## config.mk

```make
export PLATFORM = asap7
export DESIGN_NAME = mcu_el2_dccm_bank_init
export DESIGN_NICKNAME = d
export VERILOG_FILES = /design/src/rtl/mcu_el2_dccm_bank_init.sv
export SDC_FILE = /design/constraint.sdc
export NUM_CORES = 1
export LEC_CHECK = 0
export BUFFER_PORTS_ARGS = -buffer_cell BUFx2_ASAP7_75t_R
export CAP_MARGIN = 20
export CORE_AREA = 1 1 14.1 14.3
export CORNER = WC
export CTS_CLUSTER_SIZE = 20
export DETAILED_ROUTE_END_ITERATION = 7
export DIE_AREA = 0 0 15.1 15.3
export SLEW_MARGIN = 20
export SYNTH_ARGS = -nofsm -noshare
export SYNTH_HDL_FRONTEND = slang
export SYNTH_SLANG_ARGS = --single-unit
```

## constraint.sdc

```tcl
# times in ps, capacitances in fF
create_clock -name clk -period 413 [get_ports clk]
set_input_delay 82.6 -clock clk [delete_from_list [all_inputs] [get_ports clk]]
set_output_delay 82.6 -clock clk [all_outputs]
set_load 5 [all_outputs]
```

## src/rtl/mcu_el2_dccm_bank_init.sv

```systemverilog
// mcu_el2_dccm_bank_init
// Sits between the core's exported DCCM bank signals and the physical DCCM
// SRAM banks. Core requests pass straight through, except while the
// sequencer is writing every word of every bank with zero data and zero ECC.
// All-zero is a valid SECDED codeword, so reads of any location after an
// initialisation never report a spurious ECC error.
//
// Optional build macro: MCU_DCCM_INIT_AUTO_EN
//   defined   -> initialisation starts on the first clock after reset release
//   undefined -> the block waits in IDLE for an init_req pulse
//
// Bus handshake: there is none. Every SRAM-side signal is a level that the
// SRAM samples each clock. A core access is "accepted" in any cycle where
// init_busy is low. While init_busy is high the core must stall, and any
// core clken seen in that window is recorded in init_collision.
module mcu_el2_dccm_bank_init #(
  parameter int NUM_BANKS = 4,
  parameter int ADDR_W    = 14,
  parameter int DATA_W    = 32,
  parameter int ECC_W     = 7
) (
  input  logic                          clk,
  input  logic                          rst_l,
  input  logic                          init_req,
  input  logic [NUM_BANKS-1:0]          dccm_clken_in,
  input  logic [NUM_BANKS-1:0]          dccm_wren_in,
  input  logic [NUM_BANKS*ADDR_W-1:0]   dccm_addr_in,
  input  logic [NUM_BANKS*DATA_W-1:0]   dccm_wr_data_in,
  input  logic [NUM_BANKS*ECC_W-1:0]    dccm_wr_ecc_in,
  output logic [NUM_BANKS-1:0]          dccm_clken_out,
  output logic [NUM_BANKS-1:0]          dccm_wren_out,
  output logic [NUM_BANKS*ADDR_W-1:0]   dccm_addr_out,
  output logic [NUM_BANKS*DATA_W-1:0]   dccm_wr_data_out,
  output logic [NUM_BANKS*ECC_W-1:0]    dccm_wr_ecc_out,
  output logic                          init_busy,
  output logic                          init_done,
  output logic                          init_collision
);

  // Last word address of a bank; reaching it ends the sweep.
  localparam logic [ADDR_W-1:0] ADDR_LAST = '1;

  typedef enum logic [1:0] {
    ST_IDLE = 2'd0,
    ST_INIT = 2'd1,
    ST_DONE = 2'd2
  } state_e;

  // Registered FSM state and sweep address; state_q is the debug view of
  // the sequencer for anyone probing the block.
  state_e             state_q;
  logic [ADDR_W-1:0]  addr_cnt_q;
  logic               busy_q;
  logic               done_q;
  logic               coll_q;

  // Start request: an external pulse, or the one-shot post-reset trigger
  // when automatic initialisation is built in.
  logic start;
  logic core_any_clken;

  assign core_any_clken = |dccm_clken_in;

`ifdef MCU_DCCM_INIT_AUTO_EN
  // Set by reset, consumed by the first clock after reset release.
  logic auto_pend_q;

  // One-shot post-reset trigger.
  always_ff @(posedge clk or negedge rst_l) begin
    if (!rst_l) begin
      auto_pend_q <= 1'b1;
    end else begin
      auto_pend_q <= 1'b0;
    end
  end

  assign start = init_req | auto_pend_q;
`else
  assign start = init_req;
`endif

  // Sequencer FSM: owns state, sweep counter and all status flags.
  always_ff @(posedge clk or negedge rst_l) begin
    if (!rst_l) begin
      state_q    <= ST_IDLE;
      addr_cnt_q <= '0;
      busy_q     <= 1'b0;
      done_q     <= 1'b0;
      coll_q     <= 1'b0;
    end else begin
      case (state_q)
        ST_INIT: begin
          // Core traffic is ignored here, but any attempt is remembered.
          if (core_any_clken) begin
            coll_q <= 1'b1;
          end
          // A repeated init_req is deliberately not looked at in this state.
          if (addr_cnt_q == ADDR_LAST) begin
            state_q    <= ST_DONE;
            addr_cnt_q <= '0;
            busy_q     <= 1'b0;
            done_q     <= 1'b1;
          end else begin
            addr_cnt_q <= addr_cnt_q + 1'b1;
          end
        end
        default: begin
          // IDLE and DONE behave identically apart from the done flag.
          // A start clears a pending collision even if one is raised in
          // the same cycle, because collisions are only counted in INIT.
          if (start) begin
            state_q    <= ST_INIT;
            addr_cnt_q <= '0;
            busy_q     <= 1'b1;
            done_q     <= 1'b0;
            coll_q     <= 1'b0;
          end
        end
      endcase
    end
  end

  assign init_busy      = busy_q;
  assign init_done      = done_q;
  assign init_collision = coll_q;

  // Zero-latency SRAM-side mux: sweep values in INIT, core passthrough
  // otherwise. Only registered state selects, so there is no path from
  // init_req to the SRAM pins.
  logic sweep_sel;
  assign sweep_sel = (state_q == ST_INIT);

  for (genvar b = 0; b < NUM_BANKS; b++) begin : g_bank
    // Per-bank output select.
    always_comb begin
      dccm_clken_out[b]                     = dccm_clken_in[b];
      dccm_wren_out[b]                      = dccm_wren_in[b];
      dccm_addr_out[b*ADDR_W +: ADDR_W]     = dccm_addr_in[b*ADDR_W +: ADDR_W];
      dccm_wr_data_out[b*DATA_W +: DATA_W]  = dccm_wr_data_in[b*DATA_W +: DATA_W];
      dccm_wr_ecc_out[b*ECC_W +: ECC_W]     = dccm_wr_ecc_in[b*ECC_W +: ECC_W];
      if (sweep_sel) begin
        dccm_clken_out[b]                    = 1'b1;
        dccm_wren_out[b]                     = 1'b1;
        dccm_addr_out[b*ADDR_W +: ADDR_W]    = addr_cnt_q;
        dccm_wr_data_out[b*DATA_W +: DATA_W] = '0;
        dccm_wr_ecc_out[b*ECC_W +: ECC_W]    = '0;
      end
    end
  end

endmodule

```

After elaboration in Yosys (flattened, before gate mapping) --
Cells that the tools add are included.
Storage, ports and cells: output and inout port bits 223, register bits 19, input port bits 223, word-level logic and storage cells 48
Cells by class: reduce and logical (&&, ||, !) cells 4, equality and inequality tests 4, mux-type cells 34, $add $sub $neg 1
Operators with widths (count):
- 2-to-1 mux 32 bit | 4
- 2-to-1 mux 14 bit | 7
- 2-to-1 mux 7 bit | 4
- 2-to-1 mux 1 bit | 16
- adder 14 x 1 -> 14 bit, second input constant | 1
- == test 14 bit, second input constant | 1
- 2-to-1 mux 2 bit | 3
- AND reduction 2 bit | 2
- OR reduction 4 bit | 1
- == test 2 x 1 -> 1 bit, second input constant | 1
- inequality test 2 x 1 -> 1 bit, second input constant | 1
- inequality test 2 bit, second input constant | 1
- nonzero test 2 bit | 1

Depth between registers and ports, before layout --
Gate-level depths: netlist of run 1.
depth after elaboration 3, gate-level depth with buffers 6, depth with buffers taken out 4

Worst setup path after synthesis of run 1 --
No wires, ideal clock.
path type flip-flop to output port, from register state_q[0], to output dccm_addr_out[0], data required time 330.4 ps, stages on the path, launching flop included 6, path slack -28.8 ps, buffers on the path 2, data arrival time 359.2 ps, cells stage by stage DFFASRHQNx1 -> INVx1 -> NAND2x1 -> BUFx2 -> BUFx2 -> AO21x1
Between the ends: cells in the longest elaborated chain, start to end 2
RTL lines:
- start, declared | line 51 | state_e state_q;
- start signal, assigned | line 85 | state_q <= ST_IDLE;
- start signal, assigned | line 99 | state_q <= ST_DONE;
- start signal, assigned | line 112 | state_q <= ST_INIT;
- == test 2 x 1 -> 1 bit | line 131 | assign sweep_sel = (state_q == ST_INIT);
- 2-to-1 mux 14 bit | line 141 | if (sweep_sel) begin
- end, declared | line 32 | output logic [NUM_BANKS*ADDR_W-1:0] dccm_addr_out,
Every way passes these cells.

==> results of run 1 <==
critical path, cell delays in order (launching register included):
cell and delay, ps:
DFFASRHQNx1 112, NAND2x2 43, BUFx6f 46, NOR2x2 30, AO21x2 49, BUFx6f 31
layout by cell type (no fill, tap or decap):
master       synthesis  final
DFFASRHQNx1         17     17
OA21x2               5      5
OR5x1                2      2
OAI21x1              3      3
NAND2x1              4      3
BUFx4                0      3
OR2x2                2      2
NAND2x2              0      1
NOR2x1              10      8
NOR2x2               0      2
BUFx3                0     96
BUFx2               32    282
AO21x2               4     48
INVx1               16     15
OR5x2                1      1
AOI211x1             1      1
BUFx6f               1     75
OR4x1                3      3
BUFx4f               0     25
AND3x4               0      2
BUFx10               0      1
INVx2                1      2
AND3x1              15      5
AOI21x1              1      1
AND3x2               0      8
OR3x1                4      4
OR4x2                4      4
TIEHIx1              1     17
AND2x4               0      5
AO32x1               2      2
AO21x1              72     28
AND2x2             158    153
OA211x2              5      5
BUFx12f              0     13
worst paths after layout:
path / slack (ps) / cells past startpoint / endpoint / start
min in group clk: 51 / 3 / addr_cnt_q[2] / init_req
worst max register to register: 10 / 8 / addr_cnt_q[13] / state_q[0]
worst min register to register: 98 / 1 / addr_cnt_q[10] / addr_cnt_q[10]
max in group asynchronous: 359 / 1 / init_collision / rst_l
worst max-delay path: -57 / 5 / dccm_addr_out[18] / init_done
worst min-delay path: 15 / 1 / addr_cnt_q[10] / rst_l
where the power goes:
| part | switching (W) | internal (W) |
|---|---|---|
| Clock | 0.0000125 | 0.0000182 |
| Sequential | 0.00000587 | 0.0000414 |
| Combinational | 0.000121 | 0.000126 |
metrics by stage:
| step | cells | setup TNS (ps) | hold WS (ps) | worst slack [ps] |
|---|---|---|---|---|
| CTS | 926 | -10956 | 20.3 | -59.3 |
| finish | 938 | -10525 | 15.5 | -57.3 |
| floorplan | 380 | 0 | 54.4 | 3.49 |
| detailed placement | 916 | 0 | 97.3 | 7.78 |
| global route | 938 | -13739 | 18.8 | -72.3 |
| global placement | 916 | 0 | 96.5 | 10.9 |
cells by family (layout without fill, tap and decap cells):
| group | count (synthesis) | in the layout | share of synthesized area, % |
|---|---|---|---|
| other | 1 | 17 | 0.120 |
| flip-flops | 17 | 17 | 17.7 |
| AND/OR/NAND/NOR | 203 | 203 | 49.5 |
| buffers and inverters | 50 | 512 | 8.89 |
| AO/OA/AOI/OAI | 93 | 93 | 23.8 |
metal layers:
layer,global-route usage (%),vias to the layer above
M4,6.02,275
M1,-,2124
M6,0,2
M3,18.6,577
M7,0,-
M2,21.1,2625
M5,6.13,2
area by class of cell:
class	count	area, sq um	area share [%]
clock buffer	4	0.510	0.596
inverter	17	0.773	0.902
multi-input combinational	296	28.2	32.9
sequential	17	6.44	7.52
tap	96	2.80	3.27
tie	17	0.744	0.868
timing repair buffer	491	46.2	54.0
flip-flops by register name, summed over array words and instances (netlist names):
register,cells
addr_cnt_q,14
init_collision,1
init_done,1
state_q,1
what timing repair did:
action	CTS	global route
endpoints found under the hold margin	0	0
setup buffers	3	7
endpoints found under the setup margin	222	229
gates resized for setup	260	138
cloned	3	5
pin swaps	1	4
==> flow_metrics.tcl, run 1 <==
set metrics [dict create \
    rsz0062_at_grt "yes" \
    drtIter0Drc 78 \
    power_density_mw_per_mm2 3810 \
    cts_buffers 3 \
    skew_ps 6.33 \
    antenna_left 0 \
    first_global_vias 5289 \
    power_w 0.000327 \
    cap_violations 0 \
    ctsHtreeMaxLevel 1 \
    ys_warn_count 1 \
    critical_path_required_ps 330 \
    path_class "register to output port" \
    grt_first_pass_wirelength_um 3060 \
    finalHoldViolations 0 \
    vdd_drop_max_uv 1640 \
    leakage_nw 1970 \
    max_slew.worst_pin.slew_ps 122 \
    period_minus_slack_ps 470 \
    grt_usage_pct 10.5 \
    portBuffers 445 \
    rows 48 \
    vias 5605 \
    fin_ws_ps -57.3 \
    clockBufferDepth 2 \
    maxSlewHeadroom_pct 61.9 \
    timing.final.max_slew_violations 0 \
    dp.final_hpwl_um 1850 \
    antennaDiodeCount 0 \
    final_nets 1066 \
    nFillCells 876 \
    synth_top_area_cell "AND2x2" \
    synth.cell_area_sq_um 36.4 \
    gr-total-overflow 0 \
    design_area_sq_um 85.6 \
    die-height_um 15.3 \
    finalSetupViolCount 222 \
    outcome "finished with violations" \
    coreArea_sq_um 169 \
    hold_buffers 0 \
    m2_length_um 735 \
    max_freq_mhz 2130 \
    io_pins 446 \
    area_growth_pct 135 \
    final_layout_size_suffix_gt1_share_pct 87.1 \
    synth.most_common_cell "AND2x2" \
    fin_crit_sh_pct 114 \
    ys_seq_area_share_pct 17.7 \
    async_reset_ff_share_pct 100 \
    cp_max_fo 5 \
    wl_m4_um 334 \
    startpoint_type "register" \
    crit_path_end_kind "output port" \
    syn_avg_cell_area_sq_um 0.100 \
    wl_m3_um 891 \
    start_util_pct 21.5 \
    clock_sinks 17 \
    root_buffer "BUFx4" \
    synth_area_leaders "AND2x2 (38%), DFFASRHQNx1 (18%), AO21x1 (17%)" \
    cp.arrival_ps 388 \
    clk_pin_slew_ps 34 \
    synthCells 364 \
    synth_top_area_share_pct 38.0 \
    placed_area_sq_um 73.3 \
    drc_errors 0 \
    cts_tree "built" \
    grt_max_degree 31 \
    dieArea_sq_um 231 \
    wl_um 2220 \
    place_congestion 0.611 \
    final_util_pct 50.6 \
    synth_common_cells "AND2x2 (158), AO21x1 (72), BUFx2 (32), DFFASRHQNx1 (17), INVx1 (16)" \
    violations "negative setup slack" \
    hold_path.class "input port to asynchronous set/reset pin" \
    via_per_inst 5.98 \
    synth.distinct_cells 24 \
    first_pass_iters 3 \
    synth_ff_type "DFFASRHQNx1" \
    ys_seq_elements 17 \
    insertion_delay_ps 74 \
    wl_per_cell_um 2.37 \
    fp.dieW_um 15.1 \
]
Power figures use the tool's default switching activity.
==> inputs of run 2 (changes only) <==
SKIP_CTS_REPAIR_TIMING = 1   (was unset)
==> run 2 against run 1 <==
The flow still finishes with violations (negative setup slack). Clock-buffer cell count unchanged. Wire length fell by 3.3%. Design area shrank 7.6%. Worst setup slack lost 6.0 ps. Clock skew fell by 0.054 ps. Final cell count shrank 1.5%. Critical path depth is 1 lower. First-iteration DRC count is 44% higher. Via count down 2.2%. Sequential power about the same. Utilization fell by 3.8 points. Worst hold slack got worse by 0.32 ps. Critical path type unchanged.
==> flow_metrics.tcl, run 2 (synthesized netlist as in run 1, its figures left out) <==
set metrics [dict create \
    max_slew.worst_pin.slew_ps 119 \
    drc_errors 0 \
    m2_length_um 713 \
    p_comb_share_pct 74.8 \
    dp.final_hpwl_um 1850 \
    gr-total-overflow 0 \
    p_int_w 0.000171 \
    vdd_drop_max_uv 1650 \
    p_clk_share_pct 9.9 \
    final_layout_size_suffix_gt1_share_pct 86.4 \
    violations "negative setup slack" \
    multi_input_area_sq_um 27.7 \
    startpoint_type "register" \
    fin_ws_ps -63.3 \
    cp.arrival_ps 394 \
    power_density_mw_per_mm2 3900 \
    path_class "register to output port" \
    clk_pin_slew_ps 34 \
    drtIter0Drc 112 \
    leakage_nw 1670 \
    finalHoldViolations 0 \
    timing.final.max_slew_violations 0 \
    maxSlewHeadroom_pct 62.8 \
    nFillCells 884 \
    dieArea_sq_um 231 \
    insertion_delay_ps 74 \
    largest_reg_flops 14 \
    final_nets 1052 \
    regMostFlops "addr_cnt_q" \
    hold_path.class "input port to asynchronous set/reset pin" \
    wl_m4_um 333 \
    p_sw_share_pct 43.9 \
    regArea_sq_um 6.44 \
    p_sw_w 0.000136 \
    antenna_left 0 \
    wl_m3_um 845 \
    setup_tns_ps -11597 \
    cts_tree "built" \
    rows 48 \
    critical_path_required_ps 330 \
    vias 5481 \
    outcome "finished with violations" \
    grt_first_pass_wirelength_um 2940 \
    wl_um 2150 \
    skew_ps 6.28 \
    p_seq_share_pct 15.3 \
    start_util_pct 21.5 \
    die-height_um 15.3 \
    finalSetupViolCount 222 \
    coreArea_sq_um 169 \
    area_growth_pct 117 \
    via_per_inst 5.93 \
    layout_commonest_cell "BUFx2" \
    grt_usage_pct 10.1 \
    fin_crit_sh_pct 115 \
    root_buffer "BUFx4" \
    ctsHtreeMaxLevel 1 \
    max_freq_mhz 2100 \
    portBuffers 445 \
    layout_common_cells "BUFx2 (380), AND2x2 (157), AO21x2 (48), BUFx6f (39), BUFx3 (32)" \
    antennaDiodeCount 0 \
    period_minus_slack_ps 476 \
    io_pins 446 \
    cp_max_fo 25 \
    first_pass_iters 4 \
    grt_max_degree 31 \
    post-place-ws_ps 7.78 \
    rsz0062_at_grt "yes" \
    wl_per_cell_um 2.32 \
    fp.dieW_um 15.1 \
    final_util_pct 46.7 \
    place_congestion 0.611 \
    first_global_vias 5132 \
    cap_violations 0 \
    clockBufferDepth 2 \
    clock_sinks 17 \
    crit_path_end_kind "output port" \
    cts_buffers 3 \
]
[run 2: cell types whose count changed in the layout (fill, tap and decap cells not counted), moves of 6 or more]
cell / change
BUFx2: +98
BUFx3: -64
BUFx6f: -36
BUFx4f: -7
BUFx12f: -6
[run 2: final cells by class]
cell class | instances | area share [%]
Sequential cell | 17 | 8.14
Clock buffer | 4 | 0.645
Tap cell | 96 | 3.54
Tie cell | 17 | 0.939
Multi-Input combinational cell | 296 | 34.9
Inverter | 17 | 0.976
Timing Repair Buffer | 477 | 50.8
[run 2: metal layers]
layer	track usage (%)	vias up	part of all wire [%]
M1	-	2096	-
M2	20.7	2531	33
M3	17.3	574	39
M4	6.04	276	16
M5	5.92	2	12
M6	0	2	0
M7	0	-	0
[run 2: path summary, 6_finish.rpt]
| check | startpoint | to | slack [ps] | depth (start not counted) |
|---|---|---|---|---|
| min reg2reg | addr_cnt_q[10] | addr_cnt_q[10] | 97 | 1 |
| min in group clk | init_req | addr_cnt_q[2] | 53 | 3 |
| max in group asynchronous | rst_l | init_collision | 361 | 1 |
| min | rst_l | addr_cnt_q[10] | 15 | 1 |
| max reg2reg | state_q[0] | addr_cnt_q[7] | 13 | 6 |
| max | init_done | dccm_addr_out[19] | -63 | 4 |
[run 2: power by group through the flow]
stage | sequential, W | combinational [W] | clock (W)
after detailed placement | 0.0000477 | 0.000218 | 0
after floorplan | 0.0000503 | 0.000136 | 0
after global placement | 0.0000476 | 0.000218 | 0
after global routing | 0.0000478 | 0.000238 | 0.0000323
after CTS | 0.0000469 | 0.000219 | 0.0000309
final | 0.0000472 | 0.000231 | 0.0000306
[run 2: per-stage QoR]
step | hold slack [ps] | total power (W) | area (sq um) | instances
after detailed placement | 97.3 | 0.000266 | 73.3 | 916
after global routing | 19.3 | 0.000318 | 79.2 | 924
after global placement | 96.5 | 0.000266 | 73.3 | 916
after CTS | 20.3 | 0.000297 | 73.8 | 920
after floorplan | 54.4 | 0.000186 | 37.8 | 380
final | 15.2 | 0.000309 | 79.2 | 924
[run 2: critical path: stages, from the launching register on]
cell and delay, ps:
DFFASRHQNx1 110, BUFx5 66, AND3x1 50, AO21x2 44, BUFx2 42
